--- src/rtl/keccak_chi_share_encoder_pkg.sv ---
// Shared constants, FIFO state type and share-encoding helper for the
// keccak chi share encoder.
package keccak_chi_share_encoder_pkg;

  localparam int unsigned ROW_W    = 5;
  localparam int unsigned N_SHARES = 3;
  localparam int unsigned RND_W    = 10;
  localparam int unsigned ENT_W    = ROW_W * N_SHARES;

  typedef enum logic [1:0] {
    EMPTY = 2'd0,
    ONE   = 2'd1,
    TWO   = 2'd2
  } fifo_state_t;

  // Packs {s3, s2, s1}; s3 is formed straight from the row so the
  // unshared value only ever exists combinationally.
  function automatic logic [ENT_W-1:0] encode_row(
    input logic [ROW_W-1:0] row,
    input logic [RND_W-1:0] rnd
  );
    logic [ROW_W-1:0] m1;
    logic [ROW_W-1:0] m2;
    m1 = rnd[ROW_W-1:0];
    m2 = rnd[RND_W-1:ROW_W];
    return {row ^ m1 ^ m2, m2, m1};
  endfunction

endpackage

--- src/rtl/keccak_chi_share_encoder_share_fifo2.sv ---
// Two-entry FIFO of 15-bit share triples. Entries that are not valid are
// held at zero so no stale share is ever visible on dout.
module share_fifo2
  import keccak_chi_share_encoder_pkg::*;
(
  input  logic             clk,
  input  logic             rst_n,
  input  logic             push,
  input  logic             pop,
  input  logic [ENT_W-1:0] din,
  output logic [ENT_W-1:0] dout,
  output logic             full,
  output logic             not_empty
);

  fifo_state_t      state;
  logic [ENT_W-1:0] e0;
  logic [ENT_W-1:0] e1;

  // Occupancy state machine with entry storage; e0 is always the oldest row.
  always_ff @(posedge clk or negedge rst_n) begin
    if (!rst_n) begin
      state <= EMPTY;
      e0    <= '0;
      e1    <= '0;
    end else begin
      case (state)
        EMPTY: begin
          if (push) begin
            e0    <= din;
            state <= ONE;
          end
        end
        ONE: begin
          case ({push, pop})
            2'b10: begin
              e1    <= din;
              state <= TWO;
            end
            2'b01: begin
              e0    <= '0;
              state <= EMPTY;
            end
            2'b11: e0 <= din;
            default: ;
          endcase
        end
        TWO: begin
          if (pop) begin
            e0    <= e1;
            e1    <= '0;
            state <= ONE;
          end
        end
        default: state <= EMPTY;
      endcase
    end
  end

  assign dout      = e0;
  assign full      = (state == TWO);
  assign not_empty = (state != EMPTY);

endmodule

--- src/rtl/keccak_chi_share_encoder.sv ---
// Keccak chi share encoder: splits each plaintext row into three Boolean
// shares using fresh randomness and buffers them in a 2-entry FIFO.
// Optional debug feature: define SHARE_CHECK_EN to add the share_err port
// and a parity FIFO that checks s1^s2^s3 against the accepted row.
module keccak_chi_share_encoder
  import keccak_chi_share_encoder_pkg::*;
#(
  parameter int unsigned CNT_W = 16
) (
  input  logic             clk,
  input  logic             rst_n,
  input  logic             in_valid,
  output logic             in_ready,
  input  logic [ROW_W-1:0] in_row,
  input  logic             rnd_valid,
  output logic             rnd_ready,
  input  logic [RND_W-1:0] rnd,
  output logic             out_valid,
  input  logic             out_ready,
  output logic [ROW_W-1:0] out_s1,
  output logic [ROW_W-1:0] out_s2,
  output logic [ROW_W-1:0] out_s3,
  output logic [CNT_W-1:0] row_cnt
`ifdef SHARE_CHECK_EN
  ,
  output logic             share_err
`endif
);

  logic             full;
  logic             accept;
  logic             pop;
  logic [ENT_W-1:0] fifo_dout;

  // rst_n gates the readies so they drop the instant reset asserts.
  assign in_ready  = rst_n & rnd_valid & ~full;
  assign rnd_ready = rst_n & in_valid & ~full;
  assign accept    = in_valid & rnd_valid & ~full;
  assign pop       = out_valid & out_ready;

  share_fifo2 u_fifo (
    .clk       (clk),
    .rst_n     (rst_n),
    .push      (accept),
    .pop       (pop),
    .din       (encode_row(in_row, rnd)),
    .dout      (fifo_dout),
    .full      (full),
    .not_empty (out_valid)
  );

  assign out_s1 = fifo_dout[ROW_W-1:0];
  assign out_s2 = fifo_dout[2*ROW_W-1:ROW_W];
  assign out_s3 = fifo_dout[3*ROW_W-1:2*ROW_W];

  // Count accepted rows, wrapping naturally at 2^CNT_W.
  always_ff @(posedge clk or negedge rst_n) begin
    if (!rst_n) begin
      row_cnt <= '0;
    end else if (accept) begin
      row_cnt <= row_cnt + CNT_W'(1);
    end
  end

`ifdef SHARE_CHECK_EN
  logic par0;
  logic par1;
  logic par_in;

  assign par_in = ^in_row;

  // Parity shadow FIFO tracking the share FIFO via its full/not_empty flags.
  always_ff @(posedge clk or negedge rst_n) begin
    if (!rst_n) begin
      par0 <= 1'b0;
      par1 <= 1'b0;
    end else begin
      case ({full, out_valid, accept, pop})
        4'b0010: par0 <= par_in;
        4'b0111: par0 <= par_in;
        4'b0110: par1 <= par_in;
        4'b0101: par0 <= 1'b0;
        4'b1101: begin
          par0 <= par1;
          par1 <= 1'b0;
        end
        default: ;
      endcase
    end
  end

  // Sticky error when a popped triple does not recombine to the stored parity.
  always_ff @(posedge clk or negedge rst_n) begin
    if (!rst_n) begin
      share_err <= 1'b0;
    end else if (pop && ((^(out_s1 ^ out_s2 ^ out_s3)) != par0)) begin
      share_err <= 1'b1;
    end
  end
`endif

endmodule

--- config.mk ---
export PLATFORM = asap7
export DESIGN_NAME = keccak_chi_share_encoder
export DESIGN_NICKNAME = d
export VERILOG_FILES = /design/src/rtl/keccak_chi_share_encoder_pkg.sv /design/src/rtl/keccak_chi_share_encoder_share_fifo2.sv /design/src/rtl/keccak_chi_share_encoder.sv
export SDC_FILE = /design/constraint.sdc
export NUM_CORES = 1
export LEC_CHECK = 0
export BUFFER_PORTS_ARGS = -buffer_cell BUFx2_ASAP7_75t_R
export CAP_MARGIN = 20
export CORE_AREA = 1.2 1.2 9.9 10.1
export CORNER = TC
export CTS_BUF_LIST = BUFx4_ASAP7_75t_R BUFx8_ASAP7_75t_R BUFx16f_ASAP7_75t_R
export CTS_CLUSTER_DIAMETER = 15
export DETAILED_ROUTE_END_ITERATION = 16
export DIE_AREA = 0 0 11.1 11.3
export PLACE_DENSITY = 0.88
export SLEW_MARGIN = 20
export SYNTH_ARGS = -nofsm -noshare
export SYNTH_HDL_FRONTEND = slang
export SYNTH_SLANG_ARGS = --single-unit
--- constraint.sdc ---
# times in ps, capacitances in fF
create_clock -name clk -period 260 [get_ports clk]
set_clock_uncertainty 5 [all_clocks]
set_input_delay 52 -clock clk [delete_from_list [all_inputs] [get_ports clk]]
set_output_delay 52 -clock clk [all_outputs]
set_load 5 [all_outputs]
Yosys cells after proc, flatten, opt, wreduce, memory -nomap -nowiden

Index checks and enable logic that the tools add are counted.

Flip-flop bits (word level): 48
Input bits: 20
Output and inout port bits: 34

Add/sub/neg operators: 1
Equality and inequality tests: 10
Multiplexer cells: 11
Bitwise operators: 10
Reduce and logical (&&, ||, !) cells: 7

Operator list:

| operator                | count |
|---|---|
| $mux W15                | 4 |
| $pmux W15 S2            | 2 |
| $pmux W15 S3            | 1 |
| $add A16 B1 Y16 const B | 1 |
| $xor A5 B5 Y5           | 2 |
| $and A1 B1 Y1           | 7 |
| $eq A2 B2 Y1 const B    | 3 |
| $ne A2 B1 Y1 const B    | 3 |
| $pmux W2 S3             | 1 |
| $reduce_and A3 Y1       | 2 |
| $eq A2 B1 Y1 const B    | 2 |
| $mux W2                 | 2 |
| $pmux W2 S2             | 1 |
| $reduce_and A4 Y1       | 1 |
| $reduce_bool A2 Y1      | 2 |
| $ne A3 B2 Y1 const B    | 1 |
| $ne A3 B3 Y1 const B    | 1 |
| $reduce_bool A3 Y1      | 1 |
| $logic_not A2 Y1        | 1 |
| $not A1 Y1              | 1 |

Logic depth before layout (Yosys ltp)

Gate-level depths: netlist (run 1).

Depth after elaboration: 6
Mapped depth: 7
Depth with buffers taken out: 4

Cells and area by module

Synthesis (run 1) repeated with hierarchy kept, for this count alone.

Cells, all modules: 281
Area, all modules: 41.014 µm²

By module, submodules not included:

| module                   | times used | cells each | area an instance (µm²) | seq. area each (µm²) |
|---|---|---|---|---|
| share_fifo2              | 1          | 194        | 27.483                 | 12.131 |
| keccak_chi_share_encoder | 1          | 87         | 13.530                 | 6.065 |

Worst setup path before layout (run 1)

No wires, ideal clock.

Path kind: reg-to-output
Start: register u_fifo.state[1]
End: output in_ready
Arrival time: 227.7 ps
Data required time: 203.0 ps
Slack: -24.7 ps
Stages on the path, launching flop included: 5
Cell sequence: DFFASRHQNx1 INVx1 NAND2x1 BUFx2 AND3x1

Word-level cells in the longest chain between the ends: 3

Ends and longest elaborated chain:

| element                | line                                       | text |
|---|---|---|
| start, declared        | keccak_chi_share_encoder_share_fifo2.sv:16 | `fifo_state_t state;` |
| start signal, assigned | keccak_chi_share_encoder_share_fifo2.sv:23 | `state <= EMPTY;` |
| start signal, assigned | keccak_chi_share_encoder_share_fifo2.sv:31 | `state <= ONE;` |
| start signal, assigned | keccak_chi_share_encoder_share_fifo2.sv:38 | `state <= TWO;` |
| $eq A2 B2 Y1           | keccak_chi_share_encoder_share_fifo2.sv:61 | `assign full = (state == TWO);` |
| $not A1 Y1             | keccak_chi_share_encoder.sv:36             | `assign in_ready = rst_n & rnd_valid & ~full;` |
| $and A1 B1 Y1          | keccak_chi_share_encoder.sv:36             |  |
| end, declared          | keccak_chi_share_encoder.sv:13             | `output logic in_ready,` |

No other way between the ends.

Final worst setup path (run 1)

Start: register u_fifo.state[0]
End: output rnd_ready

Word-level cells in the longest chain between the ends: 3

Ends and longest elaborated chain:

| element       | line                                       | text |
|---|---|---|
| $eq A2 B2 Y1  | keccak_chi_share_encoder_share_fifo2.sv:61 |  |
| $not A1 Y1    | keccak_chi_share_encoder.sv:37             | `assign rnd_ready = rst_n & in_valid & ~full;` |
| $and A1 B1 Y1 | keccak_chi_share_encoder.sv:37             |  |
| end, declared | keccak_chi_share_encoder.sv:16             | `output logic rnd_ready,` |

No other way between the ends.

==> results.md, run 1 <==
* Core Region at roughly 75 sq um
* Hpwl dp at 531 um
* GRT overflow at 0
* Mapped Avg Cell Area at 0.163 sq um
* Critical Path Start Type: register
* Main flop type after synthesis: DFFASRHQNx1
* Design Area, Final at 48.1 sq um
* Crit-path cells: BUFx6f > NAND2x2 > AND3x1 > BUFx3
* Die area at approximately 130 sq um
* Overall routing resource usage at 0.0745
* Period utilisation layout at 1.03
* Reg-to-reg setup timing slack at approximately 1.1 ps
* CTS buffer count at 5
* Final Util at 0.644
* Register area at 18.2 sq um
* Synthesized area at roughly 38 sq um
* Status: finished with violations
* Final ANT Viol Nets at 0
* Detailed-route wire length at slightly below 800 um
* Crit path max fanout at 3
* Clock latency on the worst-skew pair at slightly below 60 ps
* Leakage at roughly 32 nW
* Final setup violating endpoints at 3
* Largest net degree at the start of global routing at slightly below 50
* DRC errors left at 0
* Failing checks: setup timing
* Diodes inserted at 0
* Rel. slew slack at 0.504
* Root Buffer Master: BUFx4
* Fill count at 376
* R2r startpoint: u_fifo.state[0]$_DFFE_PN0P_
* Max Cap Viol at 0
* Crit path capture type: output pin
* Synth Register Bits at 48
* Hold buffer count at cts at 0
* Drt pass-1 iters at 2
* DR vias at between 2,000 and 3,000
* Hold Path Class: in -> reg
* CP Class: reg -> out
* Footprint of the multi-input gates at ~16 sq um
* 1st-iter DRT viols at around 110
* Pwr/cell area at ~19,000 nW/um^2
* GPL Wtd Cong at a little over 0.5
* TritonCTS clock tree: built
* Post-place instance area at 45.6 sq um
* Synthesis Warnings at 1
* Synth cell types at 32
* I/O Buffers at 53
* Max VDD drop at 5.26 mV
* Origin of the worst setup path: u_fifo.state[0]$_DFFE_PN0P_
* Top delay family on crit path: flip-flops
* Tmin final at 268 ps
* Share of layout cells above drive strength 1 at 0.381
* Rows at 32
* RSZ-0062 raised after global routing: yes
* Number of H-tree levels at 2
* Setup WS post-layout at -8.25 ps
* Buf/Inv on CP at 2
* Pins Over Slew Limit at 0
* Worst path arrival time at between 200 and 250 ps
* Die height at 11.3 um
* Wirelength per Cell at around 1.9 um
* Clock Tree Buf Depth at 2
* # IOs at 54
* Worst Path Required at 203 ps
* Ranking of synthesized cells by area: DFFASRHQNx1 48%, XNOR2x2 8.5%, AOI22x1 5.8%
* Register area share after synthesis at 0.485
* Most numerous cell in the Yosys netlist: DFFASRHQNx1
* Sink Count at 48
* Nets@finish at 372
* Share of flip-flops with an asynchronous set or reset at 1.00
* Worst path max stage delay at around 67 ps
* Achievable Freq at roughly 3.7 GHz
* Top post-synthesis cells by count: 48 x DFFASRHQNx1, 44 x INVx1, 20 x XNOR2x2
* Min-delay src: rnd[8]
* Post-Syn Instances at between 200 and 250
* Die width at 11.1 um
* Area growth syn-to-layout at 28.0%
* Hold Vio Cnt, Final at 0
* Worst Tran Pin Value at between 150 and 200 ps
* Yosys top cell area share at 0.485
* Worst-path clk slew at 27 ps
* CP max stage cell: DFFASRHQNx1
* First-pass GRT wire length at 1.21 mm
* Vias per inst at about 6.4
* Starting Density at 0.503
* Vias in the first global route at around 2,500
* Area leader, netlist: DFFASRHQNx1
[cell families (layout without fill, tap and decap cells)]
group | Yosys count | after routing | synth area share
AOI/OAI and AO/OA | 56 | 57 | 0.211
xor gates and xnor gates | 23 | 23 | 0.0994
buffers and inverters | 57 | 130 | 0.0882
DFF | 48 | 48 | 0.485
other | 1 | 48 | 0.00117
and+or+nand+nor | 46 | 46 | 0.116
[layer usage]
metal,global-route usage,routed length (um)
M7,0,0
M6,0,0
M5,0.0173,20
M4,0.0260,75
M3,0.161,409
M2,0.157,269
[placed cells by master, fill, tap and decap left out, drive strengths merged]
master and n:
AND3 4, OR2 2, INV 44, XNOR2 23, DFFASRHQN 48, NAND2 3, BUF 86, OA211 1
TIEHI 48, NOR2 4, OR3 19, OA21 1, OA22 15, AOI21 1, AND2 2, AOI22 15
OAI22 15, OAI21 1, AO211 2, AO31 1, AO21 5, AND5 2, OR4 6, OR5 3
AND4 1
[through the flow]
step / hold slack, ps / power (mW) / TNS, ps / worst slack [ps] / instances
finish: 8.34 / 0.914 / -21.0 / -8.25 / 416
global route: 8.16 / 0.944 / -61.7 / -13.7 / 416
CTS: 9.23 / 0.905 / -33.2 / -6.50 / 411
detailed placement: 51.8 / 0.776 / 0 / 2.63 / 397
global placement: 51.6 / 0.770 / 0 / 8.38 / 397
floorplan: 25.8 / 0.666 / -4.06 / -2.03 / 278
[state kept, by name, indices dropped and copies added, names as in the netlist]
name / flops
u_fifo.e1: 15
row_cnt: 16
u_fifo.state: 2
u_fifo.dout: 15
[tightest hold or removal path, stage by stage]
cell     delay [ps]
BUFx2            17
INVx1            11
OAI22x1           9
[cell type report]
cell class / instances / area share
inverters: 44 / 0.0403
multi-input cells: 126 / 0.340
flip-flops and latches: 48 / 0.379
well taps: 64 / 0.0388
tie cells: 48 / 0.0437
clock buffers: 7 / 0.0179
repair buffers: 79 / 0.141
[path summary, 6_finish.rpt]
check | endpoint | cells past startpoint
max in group asynchronous | u_fifo.dout[6]$_DFFE_PN0P_ | 2
max | rnd_ready | 4
min in group asynchronous | row_cnt[8]$_DFFE_PN0P_ | 2
min | u_fifo.e1[8]$_DFFE_PN0P_ | 3
max reg2reg | row_cnt[7]$_DFFE_PN0P_ | 6
min reg2reg | u_fifo.e1[11]$_DFFE_PN0P_ | 1
[repair_timing]
| action | in CTS | in global routing |
|---|---|---|
| endpoints found under the setup margin | 3 | 25 |
| pin swaps | 7 | 5 |
| setup buffers | 7 | 2 |
| gates cloned | 0 | 3 |
| resized for setup | 4 | 7 |
[power by group]
group / switching [mW] / internal [mW]
sequential: 0.0610 / 0.315
combinational: 0.231 / 0.180
clock: 0.0661 / 0.0607
total: 0.358 / 0.556
Power figures use the tool's default switching activity.
==> run 2, diff against run 1 <==
--- a/config.mk
+++ b/config.mk
@@ -13,7 +13,7 @@
 export CTS_CLUSTER_DIAMETER = 15
 export DETAILED_ROUTE_END_ITERATION = 16
 export DIE_AREA = 0 0 11.1 11.3
-export PLACE_DENSITY = 0.88
+export PLACE_DENSITY = 0.85
 export SLEW_MARGIN = 20
 export SYNTH_ARGS = -nofsm -noshare
 export SYNTH_HDL_FRONTEND = slang
==> constraint.sdc (replaced) <==
# times in ps, capacitances in fF
create_clock -name clk -period 280 [get_ports clk]
set_clock_uncertainty 5 [all_clocks]
set_input_delay 56 -clock clk [delete_from_list [all_inputs] [get_ports clk]]
set_output_delay 56 -clock clk [all_outputs]
set_load 5 [all_outputs]
==> results.md, run 2 (synthesized netlist as in run 1, its figures left out) <==
* Status: finished clean
* Setup TNS at 0 ps
* Fill count at 383
* M4 wire length at 67 um
* Worst Path Required at approximately 220 ps
* Final setup violating endpoints at 0
* Final ANT Viol Nets at 0
* Fin cells at roughly 400
* Nets@finish at around 360
* Critical Path Start Type: register
* DRC errors left at 0
* # IOs at between 50 and 60
* Rel. slew slack at 0.526
* Max Cap Viol at 0
* Inst Count DP at ~400
* Clock latency on the worst-skew pair at ~57 ps
* Max VDD drop at between 4 and 5 mV
* Pins Over Slew Limit at 0
* Die width at about 11 um
* Period utilisation layout at 0.990
* Wirelength per Cell at around 1.8 um
* Vias per inst at 6.27
* M2 wire length at about 260 um
* Max reg flops at 16
* Area growth syn-to-layout at 24.7%
* Hpwl dp at 541 um
* Clock Tree Buf Depth at 2
* Hold Path Class: in -> reg
* Commonest non-fill, non-tap cell in the layout: BUFx2
* TritonCTS clock tree: built
* Drt pass-1 iters at 4
* Vias in the first global route at 2,469
* CTS buffer count at 5
* Root Buffer Master: BUFx4
* Achievable Freq at 3.61 GHz
* Seq pwr share at 0.431
* Overall routing resource usage at 0.0738
* Post-place instance area at roughly 45 sq um
* 1st-iter DRT viols at between 100 and 150
* Sink Count at 48
* GRT overflow at 0
* Design Area, Final at 46.8 sq um
* Share of layout cells above drive strength 1 at 0.368
* I/O Buffers at 53
* Commonest non-fill, non-tap cells in the layout: 51 x BUFx2, 48 x DFFASRHQNx1, 48 x TIEHIx1
* RSZ-0062 raised after global routing: yes
* Core Region at between 70 and 80 sq um
* Worst path arrival time at between 200 and 250 ps
* Die height at around 11 um
* Hold Worst Slack at about 12 ps
* Starting Density at 0.503
* Diodes inserted at 0
* Comb pwr share at 0.440
* Die area at between 100 and 150 sq um
* Worst-path clk slew at roughly 27 ps
* Internal Power at around 0.49 mW
* Largest register by flop count: row_cnt
* Number of H-tree levels at 2
* Routed length on M3 at roughly 380 um
* Pwr/cell area at ~17,000 nW/um^2
* Crit path max fanout at 4
* CP Class: reg -> out
* Crit path capture type: output pin
* Clock share of power at 0.128
* DR vias at 2,566
* Detailed-route wire length at slightly above 700 um
* First-pass GRT wire length at approximately 1.2 mm
* Net Switching at 0.329 mW
* Hold Vio Cnt, Final at 0
* Leakage at between 30 and 40 nW
* Largest net degree at the start of global routing at between 40 and 50
* Tmin final at ~280 ps
* Rows at 32
* Worst Tran Pin Value at 152 ps
* GPL Wtd Cong at 0.517
* Switching part of the total at 0.402
[run 2: layout make-up]
cell class	count	area (sq um)	share of cell area
sequential	48	18.2	0.389
inverter	44	1.94	0.0414
tap	64	1.87	0.0399
clock buffer	6	0.612	0.0131
multi-input combinational	125	16.1	0.343
timing repair buffer	72	5.90	0.126
tie	48	2.10	0.0449
clock inverter	2	0.131	0.00280
[run 2: what timing repair did]
| action | CTS | global route |
|---|---|---|
| setup endpoints to repair | 2 | 4 |
| cloned | 0 | 0 |
| gates resized for setup | 2 | 1 |
| pin swaps | 0 | 1 |
| hold buffers | 0 | 0 |
| hold endpoints to repair | 0 | 0 |
| setup buffers | 3 | 4 |
[run 2: final timing paths]
path | cells after the start | startpoint | endpoint | slack [ps]
min | 3 | rnd[8] | u_fifo.e1[8]$_DFFE_PN0P_ | 12
max in group asynchronous | 2 | rst_n | u_fifo.dout[9]$_DFFE_PN0P_ | 200
max reg2reg | 6 | u_fifo.state[0]$_DFFE_PN0P_ | u_fifo.dout[11]$_DFFE_PN0P_ | 21
max | 4 | u_fifo.state[1]$_DFFE_PN0P_ | in_ready | 3
min in group asynchronous | 2 | rst_n | row_cnt[12]$_DFFE_PN0P_ | 27
min reg2reg | 1 | u_fifo.e1[6]$_DFFE_PN0P_ | u_fifo.e1[6]$_DFFE_PN0P_ | 51
[run 2: worst max-delay path: stages, from the launching register on]
cell	delay, ps
DFFASRHQNx1	74
INVx2	18
NAND2x2	16
AND3x1	26
BUFx3	23
[run 2: power by group through the flow]
stage	logic [mW]	registers [mW]	clock network, mW
after floorplan	0.264	0.354	0
after global placement	0.349	0.358	0
after detailed placement	0.354	0.359	0
after CTS	0.358	0.353	0.106
after global routing	0.378	0.358	0.112
final	0.360	0.353	0.105
[run 2: through the flow]
| step | utilization | worst slack, ps | power (mW) |
|---|---|---|---|
| after detailed placement | 0.607 | 11.3 | 0.713 |
| after global placement | 0.607 | 14.2 | 0.706 |
| after global routing | 0.627 | -2.31 | 0.848 |
| after floorplan | - | 0.256 | 0.618 |
| final | 0.627 | 2.84 | 0.818 |
| after CTS | 0.621 | 0.119 | 0.816 |
[run 2: metal layers]
metal,track usage,vias to the layer above,share of wire
M1,-,963,-
M2,0.162,1399,0.35
M3,0.156,171,0.52
M4,0.0186,33,0.092
M5,0.0220,0,0.034
M6,0,0,0
M7,0,-,0
==> run 3, diff against run 2 <==
--- a/config.mk
+++ b/config.mk
@@ -14,6 +14,7 @@
 export DETAILED_ROUTE_END_ITERATION = 16
 export DIE_AREA = 0 0 11.1 11.3
 export PLACE_DENSITY = 0.85
+export RECOVER_POWER = 100
 export SLEW_MARGIN = 20
 export SYNTH_ARGS = -nofsm -noshare
 export SYNTH_HDL_FRONTEND = slang
==> results.md, run 3 (synthesized netlist as in run 1, its figures left out) <==
* Worst Tran Pin Value at between 200 and 250 ps
* Commonest non-fill, non-tap cell in the layout: BUFx2
* # IOs at between 50 and 60
* Leakage at just over 30 nW
* Clock Tree Buf Depth at 2
* TritonCTS clock tree: built
* GRT overflow at 0
* I/O Buffers at 53
* Hold Vio Cnt, Final at 0
* R2r startpoint: u_fifo.state[0]$_DFFE_PN0P_
* M4 wire length at ~61 um
* Vias per inst at about 6.3
* Register area at between 15 and 20 sq um
* Hold Worst Slack at approximately 12 ps
* CP Class: reg -> out
* Crit path capture type: output pin
* Setup WS post-layout at 3.69 ps
* M2 wire length at about 260 um
* Number of H-tree levels at 2
* Sink Count at 48
* Pins Over Slew Limit at 0
* Largest net degree at the start of global routing at between 40 and 50
* Footprint of the multi-input gates at about 16 sq um
* FF-to-FF path depth at 6
* Die height at ~11 um
* Share of layout cells above drive strength 1 at 0.368
* Period utilisation layout at 0.987
* RSZ-0062 raised after global routing: yes
* Max Cap Viol at 0
* Clock latency on the worst-skew pair at between 50 and 60 ps
* Root Buffer Master: BUFx4
* Max VDD drop at between 4 and 5 mV
* Rows at 32
* Final ANT Viol Nets at 0
* Nets@finish at approximately 360
* Fill count at 383
* Die area at ~130 sq um
* Critical Path Start Type: register
* Starting Density at 0.503
* Vias in the first global route at ~2,500
* Drt pass-1 iters at 3
* Worst-path clk slew at approximately 26 ps
* Commonest non-fill, non-tap cells in the layout: 52 x BUFx2, 48 x DFFASRHQNx1, 48 x TIEHIx1
* Detailed-route wire length at about 730 um
* Hold path depth at 3
* CTS buffer count at 5
* Pwr/cell area at 17,500 nW/um^2
* Final setup violating endpoints at 0
* Fin cells at between 400 and 500
* Origin of the worst setup path: u_fifo.state[1]$_DFFE_PN0P_
* Design Area, Final at 46.8 sq um
* GPL Wtd Cong at 0.517
* Largest register by flop count: row_cnt
* Worst hold path endpoint: u_fifo.e1[6]$_DFFE_PN0P_
* Hpwl dp at between 500 and 600 um
* Tmin final at 276 ps
* Max reg flops at 16
* Wirelength per Cell at 1.78 um
* First-pass GRT wire length at approximately 1.2 mm
* Diodes inserted at 0
* Die width at between 10 and 15 um
* Rel. slew slack at 0.288
* Inst Count DP at about 390
* Post-place instance area at roughly 45 sq um
* 1st-iter DRT viols at between 100 and 150
* Reg-to-reg setup timing slack at approximately 22 ps
* Final Util at 0.627
* Pre-CTS setup slack at between 10 and 15 ps
* Core Region at about 75 sq um
* Worst Path Required at roughly 220 ps
* Area growth syn-to-layout at 24.6%
* Hold Path Class: in -> reg
* Worst path arrival time at 215 ps
* Status: finished clean
* DR vias at between 2,000 and 3,000
* Reg-to-Reg End: u_fifo.dout[11]$_DFFE_PN0P_
* Routed length on M3 at ~380 um
* Achievable Freq at 3.62 GHz
* Min-delay src: rnd[6]
* Hold buffer count at cts at 0
* Crit path max fanout at 4
* DRC errors left at 0
* Overall routing resource usage at 0.0738
==> run 3: cell count changes in the layout (fill, tap and decap cells not counted) <==
cell,before,now
BUFx3,15,14
BUFx2,51,52
==> run 3: worst max-delay path: stages (launching register included) <==
cell and delay (ps):
DFFASRHQNx1 74, INVx2 18, NAND2x2 16, AND3x1 26, BUFx3 23
==> run 3: stage by stage <==
stage                     setup TNS (ps)  total power [mW]
after floorplan                        0             0.618
after global placement                 0             0.706
after detailed placement               0             0.713
after CTS                              0             0.816
after global routing               -4.28             0.848
final                                  0             0.818
==> run 3: final cells by class <==
class / count / area share
Tie cell: 48 / 0.0449
Clock buffer: 6 / 0.0131
Multi-Input combinational cell: 125 / 0.343
Sequential cell: 48 / 0.389
Timing Repair Buffer: 72 / 0.126
Tap cell: 64 / 0.0399
Clock inverter: 2 / 0.00280
Inverter: 44 / 0.0414
==> run 3: what timing repair did <==
item	CTS	global route
endpoints found under the hold margin	0	0
setup endpoints to repair	2	4
resized for setup	2	1
pin swaps	0	1
setup buffers	3	4
==> run 3: worst max path at each step <==
stage                     slack [ps]  depth (start not counted)                          to
after CTS                        0.1                          4                   rnd_ready
after global placement            14                          5  u_fifo.dout[6]$_DFFE_PN0P_
after global routing              -2                          4                    in_ready
after detailed placement          11                          5  u_fifo.dout[1]$_DFFE_PN0P_
after floorplan                  0.3                          4                    in_ready
final                              4                          4                    in_ready
==> run 3: metal layers <==
layer  vias to the layer above  GRT usage  part of all wire
M2                        1437      0.162              0.36
M3                         165      0.156              0.52
M6                           0          0                 0
M7                           -          0                 0
M4                          30     0.0186             0.084
M5                           0     0.0220             0.032
M1                         963          -                 -
==> run 3: where the power goes <==
part / switching [mW] / internal, mW / total (mW)
Clock: 0.0637 / 0.0412 / 0.105
Sequential: 0.0599 / 0.293 / 0.353
Combinational: 0.205 / 0.156 / 0.360
Total: 0.328 / 0.490 / 0.818
